===== src/rtl/muldiv_unit.sv =====
// muldiv_unit: iterative HI/LO multiply/divide unit with MTHI/MTLO; `define MULDIV_DIVZERO_FLAG_EN adds the divz output
module muldiv_unit #(
  parameter int WIDTH = 32,
  parameter int CNT_W = 5
) (
  input  logic             clk,
  input  logic             rst,
  input  logic             start,
  input  logic [2:0]       op,
  input  logic [WIDTH-1:0] A,
  input  logic [WIDTH-1:0] B,
  output logic             busy,
  output logic             done,
  output logic [WIDTH-1:0] hi,
  output logic [WIDTH-1:0] lo
`ifdef MULDIV_DIVZERO_FLAG_EN
  ,
  output logic             divz
`endif
);
  localparam logic [1:0] S_IDLE = 2'd0;
  localparam logic [1:0] S_RUN  = 2'd1;
  localparam logic [1:0] S_FIX  = 2'd2;
  logic [1:0]         r_state;
  logic [CNT_W-1:0]   r_cnt;
  logic [2*WIDTH-1:0] r_p;
  logic [WIDTH-1:0]   r_m;
  logic               r_div;
  logic               r_neg;
  logic               r_sa;
  logic               r_done;
  logic [WIDTH-1:0]   r_hi;
  logic [WIDTH-1:0]   r_lo;
  logic               w_idle;
  logic               w_accept;
  logic               w_dz;
  logic               w_sa;
  logic               w_sb;
  logic [WIDTH-1:0]   w_ma;
  logic [WIDTH-1:0]   w_mb;
  logic [WIDTH:0]     w_add;
  logic [WIDTH:0]     w_r;
  logic               w_ge;
  logic [WIDTH-1:0]   w_diff;
  logic [2*WIDTH-1:0] w_step;
  logic [2*WIDTH-1:0] w_prod;
  logic [WIDTH-1:0]   w_quo;
  logic [WIDTH-1:0]   w_rem;
  assign w_idle   = r_state == S_IDLE;
  assign w_accept = start && w_idle && !op[2];
  assign w_dz     = op[1] && B == '0;
  // a zero divisor runs unsigned so the quotient saturates to all ones and the remainder is A's raw bits
  assign w_sa     = !op[0] && A[WIDTH-1] && !w_dz;
  assign w_sb     = !op[0] && B[WIDTH-1];
  assign w_ma     = w_sa ? -A : A;
  assign w_mb     = w_sb ? -B : B;
  assign w_add    = {1'b0, r_p[2*WIDTH-1:WIDTH]} + {1'b0, r_p[0] ? r_m : {WIDTH{1'b0}}};
  assign w_r      = {r_p[2*WIDTH-1:WIDTH], r_p[WIDTH-1]};
  assign w_ge     = w_r >= {1'b0, r_m};
  assign w_diff   = w_r[WIDTH-1:0] - r_m;
  assign w_step   = r_div ? (w_ge ? {w_diff, r_p[WIDTH-2:0], 1'b1} : {w_r[WIDTH-1:0], r_p[WIDTH-2:0], 1'b0})
                          : {w_add, r_p[WIDTH-1:1]};
  assign w_prod   = r_neg ? -r_p : r_p;
  assign w_quo    = r_neg ? -r_p[WIDTH-1:0] : r_p[WIDTH-1:0];
  assign w_rem    = r_sa ? -r_p[2*WIDTH-1:WIDTH] : r_p[2*WIDTH-1:WIDTH];
  assign busy     = !w_idle;
  assign done     = r_done;
  assign hi       = r_hi;
  assign lo       = r_lo;
  // sequencer and shared shift register: {acc, multiplier} for multiply, {remainder, dividend} for divide
  always_ff @(posedge clk or posedge rst) begin
    if (rst) begin
      r_state <= S_IDLE;
      r_cnt   <= '0;
      r_p     <= '0;
      r_m     <= '0;
      r_div   <= 1'b0;
      r_neg   <= 1'b0;
      r_sa    <= 1'b0;
    end else if (w_accept) begin
      r_state <= S_RUN;
      r_cnt   <= '0;
      r_div   <= op[1];
      r_neg   <= w_sa ^ w_sb;
      r_sa    <= w_sa;
      r_m     <= op[1] ? w_mb : w_ma;
      r_p     <= {{WIDTH{1'b0}}, op[1] ? w_ma : w_mb};
    end else if (r_state == S_RUN) begin
      r_p     <= w_step;
      r_cnt   <= r_cnt + CNT_W'(1);
      r_state <= &r_cnt ? S_FIX : S_RUN;
    end else if (r_state == S_FIX) begin
      r_state <= S_IDLE;
    end
  end
  // architectural HI/LO: sign-corrected result on completion, direct writes from MTHI/MTLO
  always_ff @(posedge clk or posedge rst) begin
    if (rst) begin
      r_done <= 1'b0;
      r_hi   <= '0;
      r_lo   <= '0;
    end else begin
      r_done <= r_state == S_FIX;
      if (r_state == S_FIX) begin
        r_hi <= r_div ? w_rem : w_prod[2*WIDTH-1:WIDTH];
        r_lo <= r_div ? w_quo : w_prod[WIDTH-1:0];
      end else if (start && w_idle && op == 3'b100) begin
        r_hi <= A;
      end else if (start && w_idle && op == 3'b101) begin
        r_lo <= A;
      end
    end
  end
`ifdef MULDIV_DIVZERO_FLAG_EN
  logic r_dz;
  logic r_divz;
  assign divz = r_divz;
  // divide-by-zero is captured at acceptance and published with the result
  always_ff @(posedge clk or posedge rst) begin
    if (rst) begin
      r_dz   <= 1'b0;
      r_divz <= 1'b0;
    end else begin
      r_dz   <= w_accept ? w_dz : r_dz;
      r_divz <= r_state == S_FIX ? r_dz : r_divz;
    end
  end
`endif
endmodule


===== config.mk =====
export PLATFORM = ihp-sg13g2
export DESIGN_NAME = muldiv_unit
export DESIGN_NICKNAME = d
export VERILOG_FILES = /design/src/rtl/muldiv_unit.sv
export SDC_FILE = /design/constraint.sdc
export NUM_CORES = 1
export LEC_CHECK = 0
export BUFFER_PORTS_ARGS = -buffer_cell sg13g2_buf_2
export CORE_MARGIN = 20
export CORE_UTILIZATION = 40
export DETAILED_ROUTE_END_ITERATION = 8
export PLACE_DENSITY = 0.67
export SLEW_MARGIN = 20
export SYNTH_ARGS = -nofsm -noshare
export SYNTH_HDL_FRONTEND = slang
export SYNTH_SLANG_ARGS = --single-unit

===== constraint.sdc =====
create_clock -name clk -period 11.1 [get_ports clk]
set_input_delay 2.22 -clock clk [delete_from_list [all_inputs] [get_ports clk]]
set_output_delay 2.22 -clock clk [all_outputs]
set_load 0.005 [all_outputs]

==> results of run 1 <==
[metal layers]
layer,GRT usage [%],share of wire (%)
Metal5,0,0.088
Metal4,0.638,7.1
Metal3,16.8,46
Metal2,23.7,47
[logic make-up (layout without fill, tap and decap cells)]
| logic type | Yosys count | count (layout) |
|---|---|---|
| xor+xnor | 233 | 233 |
| buf+inv | 388 | 506 |
| simple gates | 774 | 774 |
| mux | 53 | 53 |
| compound gates | 604 | 604 |
| flops | 171 | 171 |
[through the flow]
step	utilization, %	power [mW]	std cells	area [um2]
2_1_floorplan	-	3.25	2223	28300
3_3_place_gp	41.5	3.79	2281	28700
3_5_place_dp	41.5	3.82	2281	28700
4_1_cts	43.7	4.49	2341	30300
5_1_grt	43.7	4.83	2341	30300
6_report	43.7	4.52	2341	30300
[worst max-delay path: stages]
cell and delay [ns]:
buf_2 0.09, nor4_2 0.18, nand4_1 0.28, nor4_2 0.28
nand4_1 0.38, nor4_2 0.26, nand2b_2 0.12, nor3_2 0.14
nand3b_1 0.17, or3_1 0.22, nor3_2 0.19, nor2b_1 0.20
buf_1 0.21, o21ai_1 0.08, xor2_1 0.15, nand2b_1 0.10
a22oi_1 0.07
[final cells by class]
class                      count  area, um2
clock inverter                11       59.9
timing repair buffer         350       2790
clock buffer                  49       1500
multi-input combinational   1664      17000
inverter                      96        523
fill                        4263      39000
sequential                   171       8380
[power groups by stage]
stage / logic (mW) / clock network (mW) / registers, mW
detailed placement: 2.31 / 0 / 1.51
floorplan: 1.91 / 0 / 1.34
global route: 2.61 / 0.685 / 1.54
CTS: 2.32 / 0.656 / 1.51
finish: 2.36 / 0.658 / 1.51
global placement: 2.28 / 0 / 1.51
[placed cells by master, fill, tap and decap left out, types with 18 or more instances in the layout]
master,instances
inv_1,107
xor2_1,44
a21oi_1,122
buf_1,215
mux2_1,53
a21o_1,18
a221oi_1,40
o21ai_1,301
nor3_1,56
buf_8,33
and2_1,20
buf_2,135
nand2_1,259
nor2b_1,42
xnor2_1,189
nor2_1,164
a22oi_1,122
nand2b_1,57
nand3_1,68
dfrbpq_1,171
[flip-flops by register name, summed over array words and instances (netlist names)]
| name | flops |
|---|---|
| done | 1 |
| hi | 32 |
| lo | 32 |
| r_cnt | 5 |
| r_div | 1 |
| r_m | 32 |
| r_neg | 1 |
| r_p | 64 |
| r_sa | 1 |
| r_state | 2 |
[worst min path at each step]
stage / from / end / slack (ns) / cells after the start
2_1_floorplan: r_sa / r_sa / 0.27 / 2
3_3_place_gp: r_state[0] / r_state[1] / 0.29 / 2
3_5_place_dp: r_state[0] / r_state[1] / 0.30 / 2
4_1_cts: r_state[0] / r_state[1] / 0.32 / 2
5_1_grt: r_state[0] / r_state[1] / 0.34 / 2
6_report: r_state[0] / r_state[1] / 0.32 / 2
==> flow_summary_export.csv, run 1 <==
group,metric,value,unit
synthesis,synth_fp_nets,2293,
setup_path,setup.worst_path.end_class,"flop",
sta,hold_viol,0,
setup_path,regToRegStartpoint,"r_p[37]",
synthesis,synth_cell_types,36,
synthesis,synthSimpleGateAreaFrac,23.7,%
clock_network,holdBufCountCts,0,
detailed_routing,routedWlPerCell,31.7,um
setup_path,crit_path_start,"B[0]",
setup_path,r2r_slack,7.26,ns
sta,worst_pin_slew,0.628,ns
sta,rsz0062_at_grt,"false",
sta,min_period,5.12,ns
placed_design,dpl_worst_slack,5.71,ns
setup_path,cp.arrival,5.37,ns
power,swShare,41.1,%
power,combPwrFrac,52.1,%
sta,final_max_slew_viol_count,0,
synthesis,synthTopCellsByArea,"dfrbpq_1 30%, xnor2_1 9.7%, o21ai_1 9.7%",
setup_path,crit_path_start_kind,"primary input",
setup_path,reg2reg_depth,18,
die,coreArea,0.0692,mm2
job,drv_cap,0,
synthesis,synthMuxAreaShare,3.40,%
cells_and_area,insertedDiodeCount,0,
global_routing,grt_pass1_vias,15700,
sta,finalSetupViolCount,0,
power,p_int,2.66,mW
detailed_routing,drt-total-wl,74.1,mm
power,p_sw,1.86,mW
outcome,violations,"max-fanout violations",
clock_network,clk_pin_slew,0.03,ns
synthesis,synth_common_cells,"301 x o21ai_1, 259 x nand2_1, 237 x buf_1",
detailed_routing,final_antenna_net_count,0,
cells_and_area,area_growth,7.02,%
synthesis,yosysSeqAreaShare,29.6,%
synthesis,yosysTopAreaCellShare,29.6,%
sta,timing.hold.ws,0.323,ns
detailed_routing,drtIter0Drc,1194,
die,die_height,306,um
die,die_w,306,um
die,die_area,0.0936,mm2
power,p_leak,2600,nW
sta,fin_crit_sh,46.1,%
synthesis,synth_xor_area_share,12.0,%
power,sequentialPowerShare,33.3,%
clock_network,cts_setup_buffers,0,
clock_network,cts_resized,0,
die,taps,0,
setup_path,r2r-end,"r_p[44]",
setup_path,worst-setup-path-type,"primary input to flop",
clock_network,h-tree-depth,5,
die,initial_utilization,40.9,%
synthesis,yosys_most_used_dff,"dfrbpq_1",
sta,worst_slack,5.98,ns
power,powerDensity,149,mW/mm2
detailed_routing,drcViolationCount,0,
detailed_routing,wl_metal4,5.24,mm
sta,fmax,195,MHz
sta,finClkSkew,0.00992,ns
synthesis,syn_area,0.0283,mm2
hold_path,min_path_type,"flop to flop",
detailed_routing,drt-vias-per-instance,6.91,
clock_network,cts_buffers,49,
global_routing,overflow,0,
clock_network,cts_root_buffer,"buf_8",
cells_and_area,nets,2402,
synthesis,synth_comb_area_leader,"simple AND/OR/NAND/NOR gates",
setup_path,worstPathMaxFanout,8,
sta,max_slew_margin,74.9,%
synthesis,synth_area_leader_cell,"dfrbpq_1",
global_routing,grt_max_degree,17,
clock_network,insertion_delay,0.38,ns
die,rows,69,
global_routing,grtUsageTotal,10.1,%
global_routing,antenna_found_initial,0,
synthesis,synthCells,2223,
detailed_routing,wl_metal2,34.6,mm
clock_network,cts_tree,"built",
die,pin_count,136,
synthesis,synth.avg_cell_area,12.7,um2
synthesis,synth-seq-cells,171,
setup_path,worstPathRequired,11.35,ns
detailed_routing,drt-pass1-iter-count,5,
synthesis,synth_compound_area_share,21.2,%
detailed_routing,vias,16200,
placed_design,portBuffers,135,
cells_and_area,drive_gt1_share,8.80,%
global_routing,grt_pass1_wl,111,mm
power,ir_drop,4.33,mV
sta,drv_fanout,1,
setup_path,endpoint,"r_p[21]",
placed_design,gp_congestion,0.558,
synthesis,ys_warn_count,1,
sta,tns,0,ns
clock_network,clock_path_buffers,3,
synthesis,yosysMostFrequentCell,"o21ai_1",
outcome,outcome,"finished, violations left",
clock_network,cts_num_sinks,171,
power,clkPwrFrac,14.5,%
placed_design,dp_hpwl,60.3,mm
detailed_routing,routed-wl-metal3,34.2,mm
Note: power is estimated with default switching activity, not from simulation.
==> run 2: changes to the inputs <==
--- a/config.mk
+++ b/config.mk
@@ -5,6 +5,7 @@
 export SDC_FILE = /design/constraint.sdc
 export NUM_CORES = 1
 export LEC_CHECK = 0
+export ABC_AREA = 1
 export BUFFER_PORTS_ARGS = -buffer_cell sg13g2_buf_2
 export CORE_MARGIN = 20
 export CORE_UTILIZATION = 40
==> constraint.sdc (replaced) <==
create_clock -name clk -period 4.9 [get_ports clk]
set_input_delay 0.98 -clock clk [delete_from_list [all_inputs] [get_ports clk]]
set_output_delay 0.98 -clock clk [all_outputs]
set_load 0.005 [all_outputs]
==> run 2 against run 1 <==
- the flow still finishes with violations (max-fanout violations)
- combinational power up 97%
- wire length down 4.7%
- sequential cell count unchanged
- register-to-register slack worse by 6.5 ns
- die area down 9.3%
- non-clock buffer count down 58
- global-route usage up 0.66 points
- sequential share of layout area up 2.4 points
- cell area down 8.1%
- clock skew up 0.0020 ns
- area after synthesis down 11%
- cell count down 2.5%
- largest cell class unchanged
- highest routed layer unchanged
==> flow_summary_export.csv, run 2 <==
group,metric,value,unit
cells_and_area,area_growth,10.2,%
synthesis,synth_area_leader_cell,"dfrbpq_1",
placed_design,dpl_worst_slack,0.267,ns
sta,timing.hold.ws,0.302,ns
detailed_routing,drt-total-wl,70.6,mm
clock_network,cts_root_buffer,"buf_8",
outcome,outcome,"finished, violations left",
detailed_routing,routedWlPerCell,31.0,um
power,ir_drop,8.63,mV
sta,max_slew_margin,79.0,%
synthesis,synth-seq-cells,171,
clock_network,cts_resized,0,
cells_and_area,final_cells,2282,
power,powerDensity,345,mW/mm2
setup_path,critPathSlowestCell,"nand3_1",
setup_path,worst_path_most_repeated_cell,"nand2b_1",
cells_and_area,regMostFlops,"r_p",
cells_and_area,fillCellCount,3871,
hold_path,hold_start,"r_state[0]",
placed_design,dp_hpwl,58.4,mm
outcome,violations,"max-fanout violations",
global_routing,grt_pass1_wl,105,mm
setup_path,r2r_slack,0.72,ns
sta,worst_pin_slew,0.525,ns
setup_path,crit_path_start,"B[0]",
synthesis,yosysMostFrequentCell,"nand2_1",
clock_network,cts_setup_buffers,0,
setup_path,regToRegStartpoint,"r_p[0]",
detailed_routing,drt-vias-per-instance,6.72,
placed_design,gp_congestion,0.548,
synthesis,synthCells,2109,
sta,min_period,4.39,ns
clock_network,clk_pin_slew,0.03,ns
power,total_power,9.59,mW
setup_path,slowest_delay,0.27,ns
sta,tns,0,ns
detailed_routing,drtIter0Drc,1032,
die,pin_count,136,
cells_and_area,layout_commonest_cell,"nand2_1",
synthesis,synth.avg_cell_area,12.0,um2
placed_design,placed_area,0.0263,mm2
synthesis,yosys_most_used_dff,"dfrbpq_1",
setup_path,cp.arrival,4.66,ns
cells_and_area,insertedDiodeCount,0,
placed_design,portBuffers,135,
clock_network,cts_tree,"built",
synthesis,synth_common_cells,"327 x nand2_1, 219 x inv_1, 206 x nor2_1",
synthesis,ys_warn_count,1,
die,initial_utilization,40.9,%
placed_design,dp_cells,2222,
sta,worst_slack,0.507,ns
detailed_routing,drt-pass1-iter-count,5,
die,taps,0,
global_routing,grt_max_degree,17,
sta,drv_fanout,1,
detailed_routing,vias,15300,
synthesis,synth_cell_types,34,
global_routing,antenna_found_initial,0,
power,p_leak,2240,nW
clock_network,cts_num_sinks,171,
setup_path,worstPathMaxFanout,8,
setup_path,crit_path_start_kind,"primary input",
clock_network,clock_path_buffers,3,
setup_path,setup.worst_path.end_class,"flop",
die,rows,65,
sta,rsz0062_at_grt,"false",
die,die_height,291,um
synthesis,synthTopCellsByArea,"dfrbpq_1 33%, nand2_1 9.4%, o21ai_1 6.7%",
setup_path,worst-setup-path-type,"primary input to flop",
global_routing,grtUsageTotal,10.8,%
cells_and_area,utilization,45.1,%
clock_network,h-tree-depth,5,
cells_and_area,nets,2343,
die,die_w,291,um
cells_and_area,fin_area,0.0278,mm2
synthesis,yosysTopAreaCellShare,33.2,%
sta,fmax,228,MHz
sta,finClkSkew,0.0120,ns
cells_and_area,largest_reg_flops,64,
synthesis,synth_fp_nets,2179,
setup_path,reg2reg_depth,41,
sta,hold_viol,0,
sta,finalSetupViolCount,0,
sta,fin_crit_sh,89.7,%
hold_path,hold_end,"r_state[0]",
sta,final_max_slew_viol_count,0,
cells_and_area,layout_common_cells,"327 x nand2_1, 230 x inv_1, 206 x nor2_1, 187 x o21ai_1, 171 x dfrbpq_1",
setup_path,worstPathRequired,5.17,ns
hold_path,min_path_type,"flop to flop",
job,drv_cap,0,
global_routing,overflow,0,
clock_network,insertion_delay,0.39,ns
die,die_area,0.0848,mm2
setup_path,r2r-end,"hi[29]",
cells_and_area,drive_gt1_share,10.2,%
detailed_routing,final_antenna_net_count,0,
synthesis,syn_area,0.0253,mm2
hold_path,min_path_cells,2,
synthesis,yosysSeqAreaShare,33.2,%
global_routing,grt_pass1_vias,14700,
clock_network,holdBufCountCts,0,
clock_network,cts_buffers,49,
die,coreArea,0.0617,mm2
detailed_routing,drcViolationCount,0,
[run 2: power breakdown]
group / total (mW) / switching [mW] / internal (mW)
registers: 3.46 / 0.524 / 2.93
clock network: 1.47 / 0.493 / 0.976
logic: 4.66 / 2.92 / 1.74
total: 9.59 / 3.94 / 5.65
[run 2: worst max-delay path by stage]
stage                     endpoint  cells past startpoint
after CTS                  r_p[31]                     31
final                      r_p[30]                     30
after global routing       r_p[31]                     31
after floorplan               done                      1
after detailed placement   r_p[30]                     30
after global placement     r_p[30]                     30
[run 2: final cells by class]
| class | instances | area [um2] | area share, % |
|---|---|---|---|
| timing repair buffer | 292 | 2370 | 8.51 |
| sequential | 171 | 8380 | 30.1 |
| clock buffer | 49 | 1500 | 5.41 |
| clock inverter | 11 | 59.9 | 0.215 |
| inverter | 233 | 1300 | 4.68 |
| multi-input combinational | 1526 | 14200 | 51.1 |
[run 2: cell families (layout without fill, tap and decap cells)]
family	after synthesis	in the layout	share of synthesized area, %
buf+inv	412	585	10.6
flops	171	171	33.2
xor+xnor	120	120	6.90
simple gates	900	900	29.3
compound gates	506	506	20.1
[run 2: critical path: cells and delay by family]
| kind | cells | cell delay (ns) |
|---|---|---|
| buffers and inverters | 5 | 0.47 |
| AO/OA/AOI/OAI | 2 | 0.24 |
| XOR/XNOR | 1 | 0.13 |
| AND/OR/NAND/NOR | 22 | 2.82 |
[run 2: metal layers]
layer	GRT usage [%]	routed length, um	up-vias
Metal1	-	-	7456
Metal2	25.4	33400	7179
Metal3	17.9	32700	683
Metal4	0.552	4420	17
Metal5	0	119	-
